===== src/rtl/pbus_host_regs_pkg.sv =====
// Shared address map, CTRL bit indices and STATUS bit positions for the PBus host register bank.
package pbus_host_regs_pkg;

    localparam int ADDR_CTRL   = 0;
    localparam int ADDR_STATUS = 1;
    localparam int ADDR_ARG0   = 2;
    localparam int ADDR_ARG1   = 3;
    localparam int ADDR_RESULT = 4;

    localparam int CTRL_START  = 0;
    localparam int CTRL_FLUSH  = 1;
    localparam int CTRL_IRQ_EN = 2;

    localparam int ST_BUSY      = 0;
    localparam int ST_DONE      = 1;
    localparam int ST_EMPTY     = 2;
    localparam int ST_FULL      = 3;
    localparam int ST_UNDERFLOW = 4;
    localparam int ST_COUNT_LSB = 8;

    // Occupancy counter needs one bit more than the pointers to represent "full".
    function automatic int count_width(int depth);
        return $clog2(depth) + 1;
    endfunction

endpackage


===== src/rtl/pbus_host_regs_if.sv =====
// PBus-side strobes, address and data between the handshake interface and the register bank.
interface pbus_host_regs_if #(
    parameter int ADDR_W = 3,
    parameter int DATA_W = 16
) ();
    logic              RD;
    logic              WR;
    logic [ADDR_W-1:0] Addr;
    logic [DATA_W-1:0] DataIn;
    logic [DATA_W-1:0] DataOut;

    modport master (output RD, output WR, output Addr, output DataIn, input DataOut);
    modport slave  (input RD, input WR, input Addr, input DataIn, output DataOut);
endinterface


===== src/rtl/pbus_result_fifo.sv =====
// Single-clock result FIFO with synchronous flush, registered pointers and an occupancy count.
module pbus_result_fifo #(
    parameter int DATA_W = 16,
    parameter int DEPTH  = 8
) (
    input  logic                   clk,
    input  logic                   rst,
    input  logic                   push,
    input  logic [DATA_W-1:0]      push_data,
    input  logic                   pop,
    input  logic                   flush,
    output logic [DATA_W-1:0]      head_data,
    output logic                   full,
    output logic                   empty,
    output logic [$clog2(DEPTH):0] count
);
    localparam int PTR_W = $clog2(DEPTH);
    localparam int CNT_W = PTR_W + 1;

    logic [DATA_W-1:0] mem_q [DEPTH];
    logic [DATA_W-1:0] mem_d [DEPTH];
    logic [PTR_W-1:0]  wr_ptr_q, wr_ptr_d;
    logic [PTR_W-1:0]  rd_ptr_q, rd_ptr_d;
    logic [CNT_W-1:0]  count_q, count_d;
    logic              do_push;
    logic              do_pop;

    assign full      = (count_q == CNT_W'(DEPTH));
    assign empty     = (count_q == '0);
    assign count     = count_q;
    assign head_data = mem_q[rd_ptr_q];

    always_comb begin
        mem_d    = mem_q;
        wr_ptr_d = wr_ptr_q;
        rd_ptr_d = rd_ptr_q;
        count_d  = count_q;
        do_push  = push & ~full & ~flush;
        do_pop   = pop & ~empty & ~flush;
        if (flush) begin
            wr_ptr_d = '0;
            rd_ptr_d = '0;
            count_d  = '0;
        end else begin
            if (do_push) begin
                mem_d[wr_ptr_q] = push_data;
                wr_ptr_d        = wr_ptr_q + PTR_W'(1);
            end
            if (do_pop) begin
                rd_ptr_d = rd_ptr_q + PTR_W'(1);
            end
            case ({do_push, do_pop})
                2'b10:   count_d = count_q + CNT_W'(1);
                2'b01:   count_d = count_q - CNT_W'(1);
                default: count_d = count_q;
            endcase
        end
    end

    always_ff @(posedge clk or posedge rst) begin
        if (rst) begin
            mem_q    <= '{default: '0};
            wr_ptr_q <= '0;
            rd_ptr_q <= '0;
            count_q  <= '0;
        end else begin
            mem_q    <= mem_d;
            wr_ptr_q <= wr_ptr_d;
            rd_ptr_q <= rd_ptr_d;
            count_q  <= count_d;
        end
    end

endmodule


===== src/rtl/pbus_host_regs.sv =====
// Host register bank behind the PBus handshake: CTRL/STATUS/ARG registers and a drained result FIFO.
// Optional PBUS_HOST_REGS_IRQ_EN adds a stored irq_en bit in CTRL and an Irq output.
module pbus_host_regs
    import pbus_host_regs_pkg::*;
#(
    parameter int ADDR_W     = 3,
    parameter int DATA_W     = 16,
    parameter int FIFO_DEPTH = 8
) (
    input  logic              Clk,
    input  logic              Reset,
    pbus_host_regs_if.slave   bus,
    output logic              Start,
    output logic [DATA_W-1:0] Arg0,
    output logic [DATA_W-1:0] Arg1,
    input  logic              Busy,
    input  logic              ResValid,
    input  logic [DATA_W-1:0] ResData,
    output logic              ResReady
`ifdef PBUS_HOST_REGS_IRQ_EN
    ,
    output logic              Irq
`endif
);
    localparam int CNT_W = count_width(FIFO_DEPTH);

    logic              rd_d_q, rd_d_d;
    logic              busy_d_q, busy_d_d;
    logic [DATA_W-1:0] data_out_q, data_out_d;
    logic              start_q, start_d;
    logic [DATA_W-1:0] arg0_q, arg0_d;
    logic [DATA_W-1:0] arg1_q, arg1_d;
    logic              done_q, done_d;
    logic              underflow_q, underflow_d;

    logic              rd_first;
    logic              is_ctrl, is_arg0, is_arg1, is_result;
    logic              ctrl_wr, start_ok, flush;
    logic              fifo_push, fifo_pop, underflow_hit, done_set;
    logic [DATA_W-1:0] rdata;
    logic [DATA_W-1:0] fifo_head;
    logic              fifo_full, fifo_empty;
    logic [CNT_W-1:0]  fifo_count;

`ifdef PBUS_HOST_REGS_IRQ_EN
    logic irq_en_q, irq_en_d;
    assign Irq = done_q & irq_en_q;
`endif

    assign is_ctrl   = (bus.Addr == ADDR_W'(ADDR_CTRL));
    assign is_arg0   = (bus.Addr == ADDR_W'(ADDR_ARG0));
    assign is_arg1   = (bus.Addr == ADDR_W'(ADDR_ARG1));
    assign is_result = (bus.Addr == ADDR_W'(ADDR_RESULT));

    // A write in the same cycle as a read wins; the read is dropped entirely.
    assign rd_first      = bus.RD & ~rd_d_q & ~bus.WR;
    assign ctrl_wr       = bus.WR & is_ctrl;
    assign start_ok      = ctrl_wr & bus.DataIn[CTRL_START] & ~Busy;
    assign flush         = ctrl_wr & bus.DataIn[CTRL_FLUSH];
    assign fifo_push     = ResValid & ResReady;
    assign fifo_pop      = rd_first & is_result & ~fifo_empty;
    assign underflow_hit = rd_first & is_result & fifo_empty;
    assign done_set      = busy_d_q & ~Busy;

    assign ResReady    = ~fifo_full;
    assign Start       = start_q;
    assign Arg0        = arg0_q;
    assign Arg1        = arg1_q;
    assign bus.DataOut = data_out_q;

    always_comb begin
        rdata = '0;
        case (bus.Addr)
`ifdef PBUS_HOST_REGS_IRQ_EN
            ADDR_W'(ADDR_CTRL):   rdata[CTRL_IRQ_EN] = irq_en_q;
`endif
            ADDR_W'(ADDR_STATUS): begin
                rdata[ST_BUSY]                  = Busy;
                rdata[ST_DONE]                  = done_q;
                rdata[ST_EMPTY]                 = fifo_empty;
                rdata[ST_FULL]                  = fifo_full;
                rdata[ST_UNDERFLOW]             = underflow_q;
                rdata[ST_COUNT_LSB +: CNT_W]    = fifo_count;
            end
            ADDR_W'(ADDR_ARG0):   rdata = arg0_q;
            ADDR_W'(ADDR_ARG1):   rdata = arg1_q;
            ADDR_W'(ADDR_RESULT): rdata = fifo_empty ? '0 : fifo_head;
            default:              rdata = '0;
        endcase
    end

    always_comb begin
        rd_d_d      = bus.RD;
        busy_d_d    = Busy;
        data_out_d  = rd_first ? rdata : data_out_q;
        start_d     = start_ok;
        arg0_d      = (bus.WR & is_arg0) ? bus.DataIn : arg0_q;
        arg1_d      = (bus.WR & is_arg1) ? bus.DataIn : arg1_q;
        // Set has priority over clear when a Busy fall meets a start or flush.
        if (done_set)
            done_d = 1'b1;
        else if (start_ok | flush)
            done_d = 1'b0;
        else
            done_d = done_q;
        if (underflow_hit)
            underflow_d = 1'b1;
        else if (flush)
            underflow_d = 1'b0;
        else
            underflow_d = underflow_q;
`ifdef PBUS_HOST_REGS_IRQ_EN
        irq_en_d = ctrl_wr ? bus.DataIn[CTRL_IRQ_EN] : irq_en_q;
`endif
    end

    always_ff @(posedge Clk or posedge Reset) begin
        if (Reset) begin
            rd_d_q      <= 1'b0;
            busy_d_q    <= 1'b0;
            data_out_q  <= '0;
            start_q     <= 1'b0;
            arg0_q      <= '0;
            arg1_q      <= '0;
            done_q      <= 1'b0;
            underflow_q <= 1'b0;
`ifdef PBUS_HOST_REGS_IRQ_EN
            irq_en_q    <= 1'b0;
`endif
        end else begin
            rd_d_q      <= rd_d_d;
            busy_d_q    <= busy_d_d;
            data_out_q  <= data_out_d;
            start_q     <= start_d;
            arg0_q      <= arg0_d;
            arg1_q      <= arg1_d;
            done_q      <= done_d;
            underflow_q <= underflow_d;
`ifdef PBUS_HOST_REGS_IRQ_EN
            irq_en_q    <= irq_en_d;
`endif
        end
    end

    pbus_result_fifo #(
        .DATA_W (DATA_W),
        .DEPTH  (FIFO_DEPTH)
    ) u_fifo (
        .clk       (Clk),
        .rst       (Reset),
        .push      (fifo_push),
        .push_data (ResData),
        .pop       (fifo_pop),
        .flush     (flush),
        .head_data (fifo_head),
        .full      (fifo_full),
        .empty     (fifo_empty),
        .count     (fifo_count)
    );

endmodule


===== src/flat_wrapper.sv =====
// flat-port wrapper written by rule: the top's interface ports become plain ports
module pbus_host_regs_flat import pbus_host_regs_pkg::*;
#(
    parameter int ADDR_W     = 3,
    parameter int DATA_W     = 16,
    parameter int FIFO_DEPTH = 8
)
  (Clk, Reset, Start, Arg0, Arg1, Busy, ResValid, ResData, ResReady, bus_RD, bus_WR, bus_Addr, bus_DataIn, bus_DataOut);
  pbus_host_regs_if #(.ADDR_W(ADDR_W), .DATA_W(DATA_W)) bus_i ();
  input  logic Clk;
  input  logic Reset;
  output logic Start;
  output logic [DATA_W-1:0] Arg0;
  output logic [DATA_W-1:0] Arg1;
  input  logic Busy;
  input  logic ResValid;
  input  logic [DATA_W-1:0] ResData;
  output logic ResReady;
  input wire logic [$bits(bus_i.RD)-1:0] bus_RD;
  input wire logic [$bits(bus_i.WR)-1:0] bus_WR;
  input wire logic [$bits(bus_i.Addr)-1:0] bus_Addr;
  input wire logic [$bits(bus_i.DataIn)-1:0] bus_DataIn;
  output wire logic [$bits(bus_i.DataOut)-1:0] bus_DataOut;
  assign bus_i.RD = bus_RD;
  assign bus_i.WR = bus_WR;
  assign bus_i.Addr = bus_Addr;
  assign bus_i.DataIn = bus_DataIn;
  assign bus_DataOut = bus_i.DataOut;
  pbus_host_regs #(.ADDR_W(ADDR_W), .DATA_W(DATA_W), .FIFO_DEPTH(FIFO_DEPTH)) u_core (.Clk(Clk), .Reset(Reset), .bus(bus_i), .Start(Start), .Arg0(Arg0), .Arg1(Arg1), .Busy(Busy), .ResValid(ResValid), .ResData(ResData), .ResReady(ResReady));
endmodule

===== config.mk =====
export PLATFORM = asap7
export DESIGN_NAME = pbus_host_regs_flat
export DESIGN_NICKNAME = d
export VERILOG_FILES = /design/src/rtl/pbus_host_regs_pkg.sv /design/src/rtl/pbus_host_regs_if.sv /design/src/rtl/pbus_result_fifo.sv /design/src/rtl/pbus_host_regs.sv /design/src/flat_wrapper.sv
export SDC_FILE = /design/constraint.sdc
export NUM_CORES = 1
export LEC_CHECK = 0
export BUFFER_PORTS_ARGS = -buffer_cell BUFx2_ASAP7_75t_R
export CORE_MARGIN = 1
export CORE_UTILIZATION = 55
export CORNER = BC
export DETAILED_ROUTE_END_ITERATION = 6
export PLACE_DENSITY_LB_ADDON = 0.1
export SLEW_MARGIN = 5
export SYNTH_ARGS = -nofsm -noshare
export SYNTH_HDL_FRONTEND = slang
export SYNTH_SLANG_ARGS = --single-unit

===== constraint.sdc =====
# times in ps, capacitances in fF
create_clock -name Clk -period 660 [get_ports Clk]
set_input_delay 66 -clock Clk [delete_from_list [all_inputs] [get_ports Clk]]
set_output_delay 66 -clock Clk [all_outputs]
set_load 0.5 [all_outputs]

Word level (Yosys, flattened, before mapping). Cells that the tools add are included.

Memories: 0. ROM bits: 0. Latch bits: 0. Output and inout bits: 50. Input port bits: 41. Bits in registers: 191. Memory bits (writable): 0.

Shift-type cells: 0. Reductions and logical operators: 9. Equality and inequality tests: 7. $lt $le $gt $ge: 3. Bitwise operators: 26. Div/mod/pow operators: 0. Multipliers: 0. Mux-type cells: 21. $add $sub $neg: 4.

Operators by type and width (number): $bwmux 128 (1); $mux 16 (4); $bmux 16 s3 (1); $demux 16 s3 (1); $pmux 5 s4 (1); $and 1x1->1 (17); $pmux 4 s4 (1); $mux 3 (4); $pmux 4 s3 (1); $pmux 3 s3 (1); $ge 4x4->1 const B (2); $not 3->4 (2); $pmux 4 s2 (1); $reduce_bool 2->1 (4); $add 3x1->3 const B (2); $eq 3x2->1 const B (2); $not 1->1 (6); $add 4x1->4 const B (1); $eq 4x4->1 const B (1); $logic_not 4->1 (1); $lt 4x1->1 const B (1); $mux 1 (4); $mux 4 (1); $sub 4x1->4 const B (1); 9 further kinds (9).

Depth between registers and ports, before layout. Gate-level depths: netlist of run 1.

Depth after elaboration: 10. Gate-level depth with buffers: 9. Depth with buffers taken out: 8.

Modules after synthesis. From an unflattened synthesis of run 1, not the netlist that was laid out.

Cell total of the unflattened synthesis: 1091. Area total of the unflattened synthesis: 156.545 um2.

Modules (own cells, without submodules): pbus_result_fifo (instances 1, sequential area each 52.313 um2, area an instance 116.888 um2, cells an instance 815); pbus_host_regs (instances 1, sequential area each 20.091 um2, area an instance 39.658 um2, cells an instance 276).

Worst setup path after synthesis of run 1. No wires, ideal clock.

Kind: input-to-reg. From: in bus_WR. To: reg u_core.u_fifo.count_q[2], in the netlist u_core.u_fifo.count[2]. Cell stages on the path: 9. Buffers on the path: 1. Setup slack: 411.1 ps. Arrival time: 234.0 ps. Cells stage by stage: INVx1 > AND3x1 > BUFx2 > OA211x2 > INVx1 > FAx1 > XNOR2x1 > OR3x1 > AND3x1.

Word-level cells in the longest chain between the ends: 9. Elaborated cells on any way between the ends: 15. Those cells by class: eq/ne: 2; mux: 2; bitwise: 10; reduce/logical: 1.

RTL lines: start: declaration (line flat_wrapper.sv:20) `input wire logic [$bits(bus_i.WR)-1:0] bus_WR;`; $not 1->1 (line pbus_host_regs.sv:56) `assign rd_first = bus.RD & ~rd_d_q & ~bus.WR;`; $and 1x1->1 (line pbus_host_regs.sv:56); $and 1x1->1 (2 in a row) (line pbus_host_regs.sv:61) `assign fifo_pop = rd_first & is_result & ~fifo_empty;`; $and 1x1->1 (2 in a row) (line pbus_result_fifo.sv:39) `do_pop = pop & ~empty & ~flush;`; $eq 2x1->1 / $eq 2x2->1 (equally long branches) (line pbus_result_fifo.sv:52) `case ({do_push, do_pop})`; $pmux 4 s2 (line pbus_result_fifo.sv:52); $mux 4 (line pbus_result_fifo.sv:40) `if (flush) begin`; end signal: assignment (line pbus_result_fifo.sv:70) `count_q <= count_d;`; end: declaration (line pbus_result_fifo.sv:24) `logic [CNT_W-1:0] count_q, count_d;`.

Parallel ways exist; a longest one is shown, timed or not. A chain may end at the register's enable or synchronous reset.

Worst setup path in the final report of run 1.
From: reg u_core.u_fifo.rd_ptr_q[0]. To: reg u_core.data_out_q[15], in the netlist u_core.bus.DataOut[15].

Word-level cells in the longest chain between the ends: 6.

RTL lines: start: declaration (line pbus_result_fifo.sv:23) `logic [PTR_W-1:0] rd_ptr_q, rd_ptr_d;`; start signal: assignment (line pbus_result_fifo.sv:69) `rd_ptr_q <= rd_ptr_d;`; $not 3->4 (implied by the code) (line pbus_result_fifo.sv:31) `assign head_data = mem_q[rd_ptr_q];`; $bmux 16 s3 (line pbus_result_fifo.sv:31); $mux 16 (implied by the code) (2 in a row) (line pbus_result_fifo.sv:31); $mux 16 (line pbus_host_regs.sv:87) `ADDR_W'(ADDR_RESULT): rdata = fifo_empty ? '0 : fifo_head;`; $pmux 4 s3 (line pbus_host_regs.sv:73) `case (bus.Addr)`; end signal: assignment (line pbus_host_regs.sv:133) `data_out_q <= data_out_d;`; end: declaration (line pbus_host_regs.sv:29) `logic [DATA_W-1:0] data_out_q, data_out_d;`.

No other way between the ends. The select of a mux whose other input is x is not followed.

==> results.md, run 1 <==
* First-pass GRT wire length at 4620 um
* Pwr per Cell Area at 11800 mW/mm2
* Post-synthesis cell area at 145 um2
* Unique masters post-synth at 36
* Starting DRT DRC Count at 220
* P_leak at 80.9 nW
* Crit path capture type: flip-flop
* Routability cong. at 0.550
* CP max-delay cell: DFFASRHQNx1
* Final Hold Viols at 0
* Synth area leaders: DFFASRHQNx1 50%, NAND2x1 14%, OA21x2 12%
* Clock root cell: BUFx4
* Skew final at 5.60 ps
* RSZ-0062 raised after global routing: no
* Fillers at 1419
* Sequential area share after synthesis at 0.501
* DRC viols at 0
* Per-cell routed wire length at 2.15 um
* Detailed Route WL at 2940 um
* Initial Utilization at 0.562
* Clock Latency Late Sink at 65 ps
* Crit-path leading delay family: flip-flops
* WP data required at 718 ps
* Area Growth Syn to Fin at 13.5%
* Fmax at 3.06 GHz
* Levels on crit path at 7
* Period utilization at 0.495
* Peak VDD IR at 3.75 mV
* CP startpoint kind: flip-flop
* Total grt overflow at 0
* Hold path depth at 1
* Dpl hpwl at 1880 um
* Final Setup Violations at 0
* Via count at 9739
* Total Power at 1.93 mW
* Worst hold-check path type: input port to flip-flop
* Setup_tns at 0 ps
* Crit path max fanout at 52
* IO Pins at 91
* Routed Antenna Nets at 0
* Worst path bufs/invs at 1
* Slew @ Worst Pin at 406 ps
* CTS tree: done
* Drt pass-1 iters at 4
* Slew Viols, Final at 78
* Rel. slew slack at -0.270
* #FFs+latches synth at 191
* Die area at 332 um2
* Final core occ at 0.638
* Max-Cap Viols at 0
* Vias in the first global route at 8687
* # port buffers at 90
* Largest net degree at the start of global routing at 133
* Reg2Reg Depth at 7
* Min Tclk post-route at 327 ps
* Num CTS Buffers at 17
* Core Region at 257 um2
* Nets at 1277
* Worst Path Arrival at 384 ps
* Avg Vias per Cell at 7.13
* CP peak stage delay at 117 ps
* Crit-path cells: BUFx3 > NAND2x1 > OA211x2 > OR3x1 > AND3x1 > OR3x1 > OA21x2
* H-tree levels at 4
* YS warnings at 1
* Tot GR Track Use at 0.109
* # rows at 59
* Failing checks: slew limit
* Clock sink total at 191
* Status: finished, violations left
* Hold slack at 4.55 ps
* Critical path class: flip-flop to flip-flop
* Clk slew on worst S/H paths at 15 ps
* CTS Buffer Depth at 2
* Die Ht at 18.2 um
* Avg Inst Size Synth at 0.146 um2
* Syn Inst Count at 993
* Die X at 18.2 um
* ANT cells at 0
* Share of post-route cells with drive strength above 1 at 0.329
* Setup Fix Bufs, Post-CTS at 0
* Most frequent CP cell: OR3x1
* Top-area cell type share of the netlist area at 0.501
* Largest area contributor in the netlist: DFFASRHQNx1
-- cells in the mapped netlist --
| master | n |
|---|---|
| BUFx2 | 36 |
| OA222x2 | 7 |
| AND2x2 | 11 |
| OR3x1 | 48 |
| XOR2x2 | 1 |
| AND4x2 | 1 |
| XNOR2x1 | 1 |
| NOR2x1 | 1 |
| OAI22x1 | 7 |
| NOR3x2 | 1 |
| NOR3x1 | 1 |
| OAI21x1 | 3 |
| AO21x1 | 11 |
| OR2x2 | 4 |
| AND3x1 | 20 |
| NAND2x1 | 230 |
| INVx1 | 124 |
| XNOR2x2 | 3 |
| AOI22x1 | 2 |
| FAx1 | 1 |
| AND5x1 | 1 |
| OA21x2 | 175 |
| BUFx6f | 8 |
| BUFx4f | 8 |
| AO21x2 | 1 |
| TIEHIx1 | 1 |
| AND4x1 | 2 |
| OA22x2 | 9 |
| AOI211x1 | 1 |
| DFFASRHQNx1 | 191 |
| OA211x2 | 59 |
| OR4x1 | 3 |
| AND3x2 | 2 |
| OR3x2 | 8 |
| NAND3x1 | 1 |
| BUFx3 | 10 |
-- final timing paths --
kind	from	end	slack, ps
worst min-delay path	Busy	u_core.busy_d_q	5
worst max-delay path	u_core.u_fifo.rd_ptr_q[0]	u_core.bus.DataOut[15]	333
worst max register to register	u_core.u_fifo.rd_ptr_q[0]	u_core.bus.DataOut[15]	333
max in group asynchronous	Reset	u_core.u_fifo.mem_q[98]	446
worst min register to register	u_core.busy_d_q	u_core.done_q	34
min in group asynchronous	Reset	u_core.u_fifo.mem_q[79]	28
-- stage by stage --
step	setup WS [ps]	instances	cell area (um2)
floorplan	233	1183	153
global placement	329	1333	158
detailed placement	327	1333	158
CTS	339	1365	164
global route	320	1366	164
finish	333	1366	164
-- worst reg2reg max path: cells and delay by family (launching register included) --
kind                   cells  stage delay (ps)
AND/OR/NAND/NOR            4               88
buffers and inverters      1               74
AO/OA/AOI/OAI              2               44
flip-flops                 1              117
-- cell families (layout without fill, tap and decap cells) --
group	Yosys count	after routing	synth area share
compound gates	275	275	0.209
xor+xnor	5	5	0.00565
simple gates	334	334	0.207
fa+ha+maj	1	1	0.00141
flops	191	191	0.501
buf+inv	186	251	0.0763
other cells	1	191	0.000303
-- routing by layer --
| metal | up-vias | GRT usage | wire, um |
|---|---|---|---|
| M3 | 583 | 0.223 | 1470 |
| M4 | 44 | 0.0270 | 334 |
| M6 | 0 | 0 | 0 |
| M1 | 3562 | - | - |
| M7 | - | 0 | 0 |
| M2 | 5550 | 0.272 | 1100 |
| M5 | 0 | 0.0161 | 38 |
-- area by class of cell --
cell class / instances / area (um2) / share of cell area
clock buffer: 19 / 3.83 / 0.0234
timing repair buffer: 95 / 7.04 / 0.0429
tie: 191 / 8.35 / 0.0509
inverter: 124 / 5.45 / 0.0332
tap: 118 / 3.44 / 0.0210
clock inverter: 13 / 2.45 / 0.0149
sequential: 191 / 72.4 / 0.441
multi-input combinational: 615 / 61.0 / 0.372
-- repair_timing --
item | 4_1_cts | 5_1_grt
hold buffers | 0 | 1
endpoints found under the hold margin | 0 | 1
gates resized for setup | 0 | 0
-- cell usage in the layout, fill, tap and decap left out, types with 2 or more instances in the layout --
master,count
OA222x2,7
INVx5,4
OR3x2,8
OA22x2,9
TIEHIx1,191
OAI21x1,3
AND3x2,2
OR3x1,48
OA211x2,59
BUFx2,91
AO21x1,11
CKINVDCx6p67,4
OAI22x1,7
OA21x2,175
BUFx10,16
NAND2x1,230
AND4x1,2
INVx3,3
OR4x1,3
BUFx3,3
AND3x1,20
AND2x2,11
AOI22x1,2
OR2x2,4
INVx4,2
DFFASRHQNx1,191
XNOR2x2,3
BUFx12,2
INVx1,123
-- report_power, final --
group / switching (mW) / total [mW] / internal (mW)
clock network: 0.183 / 0.363 / 0.180
logic: 0.306 / 0.736 / 0.430
registers: 0.154 / 0.836 / 0.681
-- flip-flops by register name (all words and copies together) (netlist names) --
register                flops
u_core.u_fifo.mem_q       128
u_core.Arg0                16
u_core.Arg1                16
u_core.bus.DataOut         16
u_core.u_fifo.count         4
u_core.u_fifo.rd_ptr_q      3
u_core.u_fifo.wr_ptr_q      3
u_core.Start                1
u_core.busy_d_q             1
u_core.done_q               1
u_core.rd_d_q               1
u_core.underflow_q          1
(Power assumes the default switching activity.)
==> run 2: changes to the inputs <==
Clock period 660 ps to 310 ps, I/O delays scaled along.
==> run 2 against run 1 <==
The run ends with hold timing unresolved. Core utilization rose by 2.6 points. First-iteration DRC count rose by 6.8%. Largest cell class unchanged. Global-route usage is 0.19 points higher. Sequential share of layout area is 1.7 points lower. Cell count is 6.1% higher. Clock power grew 110%.
==> results.md, run 2 (synthesis results as in run 1) <==
* Status: finished, violations left
* Failing checks: hold timing
* IO Pins at 91 (unchanged)
* Clock sink total at 191 (unchanged)
* Starting DRT DRC Count at 235 (+6.8%)
* Die area at 332 um2 (unchanged)
* Min Tclk post-route at 274 ps (-53.1 ps)
* WL M4 at 342 um (+2.4%)
* Per-cell routed wire length at 2.07 um (-4.1%)
* Clk slew on worst S/H paths at 16 ps (about the same)
* Peak VDD IR at 9.09 mV (+140%)
* Nets at 1361 (+6.6%)
* Avg Vias per Cell at 7.03 (-1.4%)
* Crit path capture type: flip-flop
* Detailed Route WL at 3000 um (+1.8%)
* Most frequent cells in the layout: 230 x NAND2x1, 191 x DFFASRHQNx1, 191 x TIEHIx1, 175 x OA21x2, 156 x BUFx2
* Num CTS Buffers at 17 (unchanged)
* Setup Fix Bufs, Post-CTS at 0 (unchanged)
* Largest Register: u_core.u_fifo.mem_q
* Final Hold Viols at 2 (+2)
* Hold slack at -0.604 ps (-5.15 ps)
* Area Growth Syn to Fin at 18.1%
* Critical path class: flip-flop to flip-flop
* Vias in the first global route at 9109 (+4.9%)
* CTS Buffer Depth at 2 (unchanged)
* WP data required at 358 ps (-359 ps)
* Clock Latency Late Sink at 65 ps (about the same)
* Largest net degree at the start of global routing at 75 (-44%)
* Pwr per Cell Area at 24300 mW/mm2 (+110%)
* CP startpoint kind: flip-flop
* Slew @ Worst Pin at 195 ps (-211 ps)
* M3 wire length at 1500 um (+2.2%)
* Max-Cap Viols at 0 (unchanged)
* Share of post-route cells with drive strength above 1 at 0.371 (+0.0423)
* ANT cells at 0 (unchanged)
* Setup_tns at 0 ps (unchanged)
* Commonest non-fill, non-tap cell in the layout: NAND2x1
* Die X at 18.2 um (unchanged)
* Max reg flops at 128 (unchanged)
* Clock root cell: BUFx4
* Multi-input logic area at 61.0 um2 (unchanged)
* Total grt overflow at 0 (unchanged)
* RSZ-0062 raised after global routing: no
* Routed Antenna Nets at 0 (unchanged)
* Fillers at 1385 (-2.4%)
* Skew final at 5.30 ps (-0.302 ps)
* Final Setup Violations at 0 (unchanged)
* # port buffers at 90 (unchanged)
* Final core occ at 0.664 (+0.0258)
* Period utilization at 0.883 (+0.388)
* # rows at 59 (unchanged)
* Initial Utilization at 0.562 (unchanged)
* Drt pass-1 iters at 4 (unchanged)
* H-tree levels at 4 (unchanged)
* DRC viols at 0 (unchanged)
* CTS resizes at 0 (unchanged)
* CTS tree: done
* Fmax at 3.65 GHz (+19%)
* Slew Viols, Final at 0 (-100%)
* Die Ht at 18.2 um (unchanged)
* Register area at 72.4 um2 (unchanged)
* M2 WL at 1120 um (+1.4%)
* Rel. slew slack at 0.389 (+0.659)
* Worst hold-check path type: input port to asynchronous set/reset pin
* Via count at 10193 (+4.7%)
* P_leak at 87.3 nW (+7.9%)
* Dpl hpwl at 2050 um (+9.2%)
* Routability cong. at 0.570 (+3.6%)
* Worst Setup SP: u_core.u_fifo.count[1]
* Core Region at 257 um2 (unchanged)
* First-pass GRT wire length at 4700 um (+1.7%)
* Worst r2r src: u_core.u_fifo.count[1]
* Worst Path Arrival at 322 ps (-62 ps)
* Crit path max fanout at 32 (-38%)
* Tot GR Track Use at 0.111 (+0.00190)
-- run 2: metal layers --
metal,share of wire,global-route usage,up-vias
M1,-,-,3729
M2,0.37,0.276,5751
M3,0.50,0.229,670
M4,0.11,0.0244,41
M5,0.012,0.0167,2
M6,0,0,0
M7,0,0,-
-- run 2: area by class of cell --
class / count / area share
clock buffers: 21 / 0.0239
clock inverters: 11 / 0.0103
inverters: 124 / 0.0320
multi-input cells: 615 / 0.358
flip-flops and latches: 191 / 0.424
well taps: 118 / 0.0202
tie cells: 191 / 0.0490
repair buffers: 179 / 0.0826
-- run 2: worst max-delay path, cell delays in order, from the launching register on --
cell and delay [ps]:
DFFASRHQNx1 61, AND3x2 25, AO21x2 25, OR3x1 29
OR3x2 63, NAND2x1 21, OA21x2 18
-- run 2: repair_timing --
action	4_1_cts	5_1_grt
hold buffers	58	7
endpoints found under the hold margin	191	23
endpoints found under the setup margin	0	0
-- run 2: power breakdown --
part / switching [mW] / internal, mW / leakage, nW
combinational: 0.672 / 0.942 / 59.1
clock: 0.373 / 0.394 / 4.76
sequential: 0.320 / 1.45 / 23.5
-- run 2: through the flow --
stage                     setup WS [ps]  cell area (um2)  hold slack [ps]  power (mW)  instances
after floorplan                    62.6              153             21.0        3.19       1183
after global placement             54.3              160             34.6        3.36       1353
after detailed placement           51.5              160             35.6        3.38       1353
after CTS                          47.1              170            0.728        4.15       1443
after global routing               33.7              171            0.370        4.27       1450
final                              36.3              171           -0.604        4.15       1450
-- run 2: final timing paths --
kind / endpoint / cells after the start / slack (ps)
setup / recovery: u_core.u_fifo.mem_q[117] / 6 / 36
hold / removal: u_core.u_fifo.mem_q[70] / 4 / -0.6
setup reg to reg: u_core.u_fifo.mem_q[117] / 6 / 36
hold reg to reg: u_core.done_q / 1 / 35
max in group asynchronous: u_core.u_fifo.mem_q[94] / 5 / 194
min in group Clk: u_core.u_fifo.mem_q[84] / 3 / 3
==> run 3: changes to the inputs <==
Settings changed: CORE_ASPECT_RATIO set to 1.2, CORE_UTILIZATION 55 to 30, TNS_END_PERCENT set to 20.
==> run 3 against run 2 <==
The run now ends clean. Hold slack gained 4.0 ps. Global-route usage shrank 3.8 points. Combinational power is essentially flat. Cell count grew 3.7%. Flip-flop and latch count is the same.
==> results.md, run 3 (synthesis results as in run 1) <==
* Status: finished clean
* CP startpoint kind: flip-flop
* Via count at 10101 (-0.90%)
* Fillers at 2396 (+73%)
* Rel. slew slack at 0.314 (-0.0748)
* Crit path max fanout at 24 (-25%)
* M2 WL at 1550 um (+39%)
* RSZ-0062 raised after global routing: no
* Initial Utilization at 0.304 (-0.257)
* Crit path capture type: flip-flop
* Multi-input logic area at 61.0 um2 (unchanged)
* Vias in the first global route at 9030 (-0.87%)
* Max reg flops at 128 (unchanged)
* Routed Antenna Nets at 0 (unchanged)
* CTS resizes at 0 (unchanged)
* Drt pass-1 iters at 3 (-1)
* WP data required at 356 ps (-2 ps)
* CTS tree: done
* Die X at 22.0 um (+21%)
* Die Ht at 26.0 um (+43%)
* Setup_tns at 0 ps (unchanged)
* Slew Viols, Final at 0 (unchanged)
* Clock sink total at 191 (unchanged)
* Clock Latency Late Sink at 63 ps (-2 ps)
* Detailed Route WL at 3450 um (+15%)
* Hold slack at 3.37 ps (+3.97 ps)
* Avg Vias per Cell at 6.72 (-4.5%)
* Skew final at 6.71 ps (+1.42 ps)
* Register area at 72.4 um2 (unchanged)
* Pwr per Cell Area at 25500 mW/mm2 (+5.1%)
* WL M4 at 170 um (-50%)
* ANT cells at 0 (unchanged)
* Per-cell routed wire length at 2.30 um (+11%)
* # placed instances at 1414 (+4.5%)
* Commonest non-fill, non-tap cell in the layout: NAND2x1
* Final Hold Viols at 0 (-2)
* Peak VDD IR at 7.08 mV (-22%)
* Final Setup Violations at 0 (unchanged)
* Max-Cap Viols at 0 (unchanged)
* Core Region at 475 um2 (+85%)
* Fmax at 3.78 GHz (+3.5%)
* Clk slew on worst S/H paths at 12 ps (-3 ps)
* Total Power at 4.44 mW (+6.9%)
* DRC viols at 0 (unchanged)
* H-tree levels at 4 (unchanged)
* Most frequent cells in the layout: 230 x NAND2x1, 191 x DFFASRHQNx1, 191 x TIEHIx1, 175 x OA21x2, 150 x BUFx2
* Share of post-route cells with drive strength above 1 at 0.369 (-0.00189)
* M3 wire length at 1680 um (+12%)
* Largest Register: u_core.u_fifo.mem_q
* First-pass GRT wire length at 5240 um (+12%)
* Dpl hpwl at 2300 um (+12%)
* P_leak at 89.8 nW (+2.9%)
* Tot GR Track Use at 0.0736 (-0.0377)
* Critical path class: flip-flop to flip-flop
* Min Tclk post-route at 265 ps (-9.15 ps)
* Clock root cell: BUFx8
* Largest net degree at the start of global routing at 75 (unchanged)
* Post-Layout Cell Count at 1504 (+3.7%)
* Worst Path Arrival at 311 ps (-12 ps)
* Routability cong. at 0.535 (-6.0%)
* CTS Buffer Depth at 2 (unchanged)
* Total grt overflow at 0 (unchanged)
* Worst hold-check path type: input port to asynchronous set/reset pin
* Num CTS Buffers at 17 (unchanged)
* Starting DRT DRC Count at 151 (-36%)
* Die area at 574 um2 (+73%)
* Nets at 1357 (-0.29%)
* Slew @ Worst Pin at 219 ps (+23.9 ps)
* # port buffers at 90 (unchanged)
* Area Growth Syn to Fin at 20.1%
* # rows at 88 (+49%)
* Period utilization at 0.853 (-0.0295)
* IO Pins at 91 (unchanged)
run 3: what timing repair did:
item | 4_1_cts | 5_1_grt
hold endpoints to repair | 190 | 0
hold buffers | 58 | 0
setup buffers | 0 | 0
run 3: per-stage QoR:
stage | worst slack [ps] | utilization | area (um2)
after floorplan | 62.6 | - | 153
final | 45.5 | 0.366 | 174
after global routing | 38.4 | 0.366 | 174
after global placement | 53.7 | 0.341 | 162
after detailed placement | 51.0 | 0.341 | 162
after CTS | 45.6 | 0.366 | 174
run 3: cell type report:
cell class,count,share of cell area
Tap cell,176,0.0296
Inverter,124,0.0315
Clock buffer,26,0.0401
Multi-Input combinational cell,615,0.352
Sequential cell,191,0.417
Clock inverter,6,0.00286
Tie cell,191,0.0481
Timing Repair Buffer,175,0.0791
run 3: path summary, 6_finish.rpt:
check | from | to | slack, ps | depth (start not counted)
setup / recovery | u_core.u_fifo.count[0] | u_core.u_fifo.mem_q[63] | 45 | 7
hold / removal | Reset | u_core.u_fifo.mem_q[13] | 3 | 4
setup reg to reg | u_core.u_fifo.count[0] | u_core.u_fifo.mem_q[63] | 45 | 7
hold reg to reg | u_core.busy_d_q | u_core.done_q | 31 | 1
max in group asynchronous | Reset | u_core.u_fifo.mem_q[126] | 197 | 5
min in group Clk | bus_WR | u_core.Start | 4 | 3
run 3: metal layers:
metal	GRT usage	up-vias	share of wire
M4	0.0144	36	0.049
M1	-	3722	-
M3	0.146	318	0.49
M5	0.0164	0	0.015
M6	0	0	0
M7	0	-	0
M2	0.183	6025	0.45
run 3: where the power goes:
group	switching (mW)	internal [mW]	leakage, nW
Clock	0.393	0.647	7.26
Sequential	0.311	1.45	23.5
Combinational	0.689	0.944	59.1
Total	1.39	3.04	89.8
run 3: worst max-delay path, stage by stage, from the launching register on:
cell and delay (ps):
DFFASRHQNx1 60, AND3x2 24, AO21x2 25, OR3x1 29
OR3x2 39, BUFx6f 26, NAND2x1 15, OA21x2 17
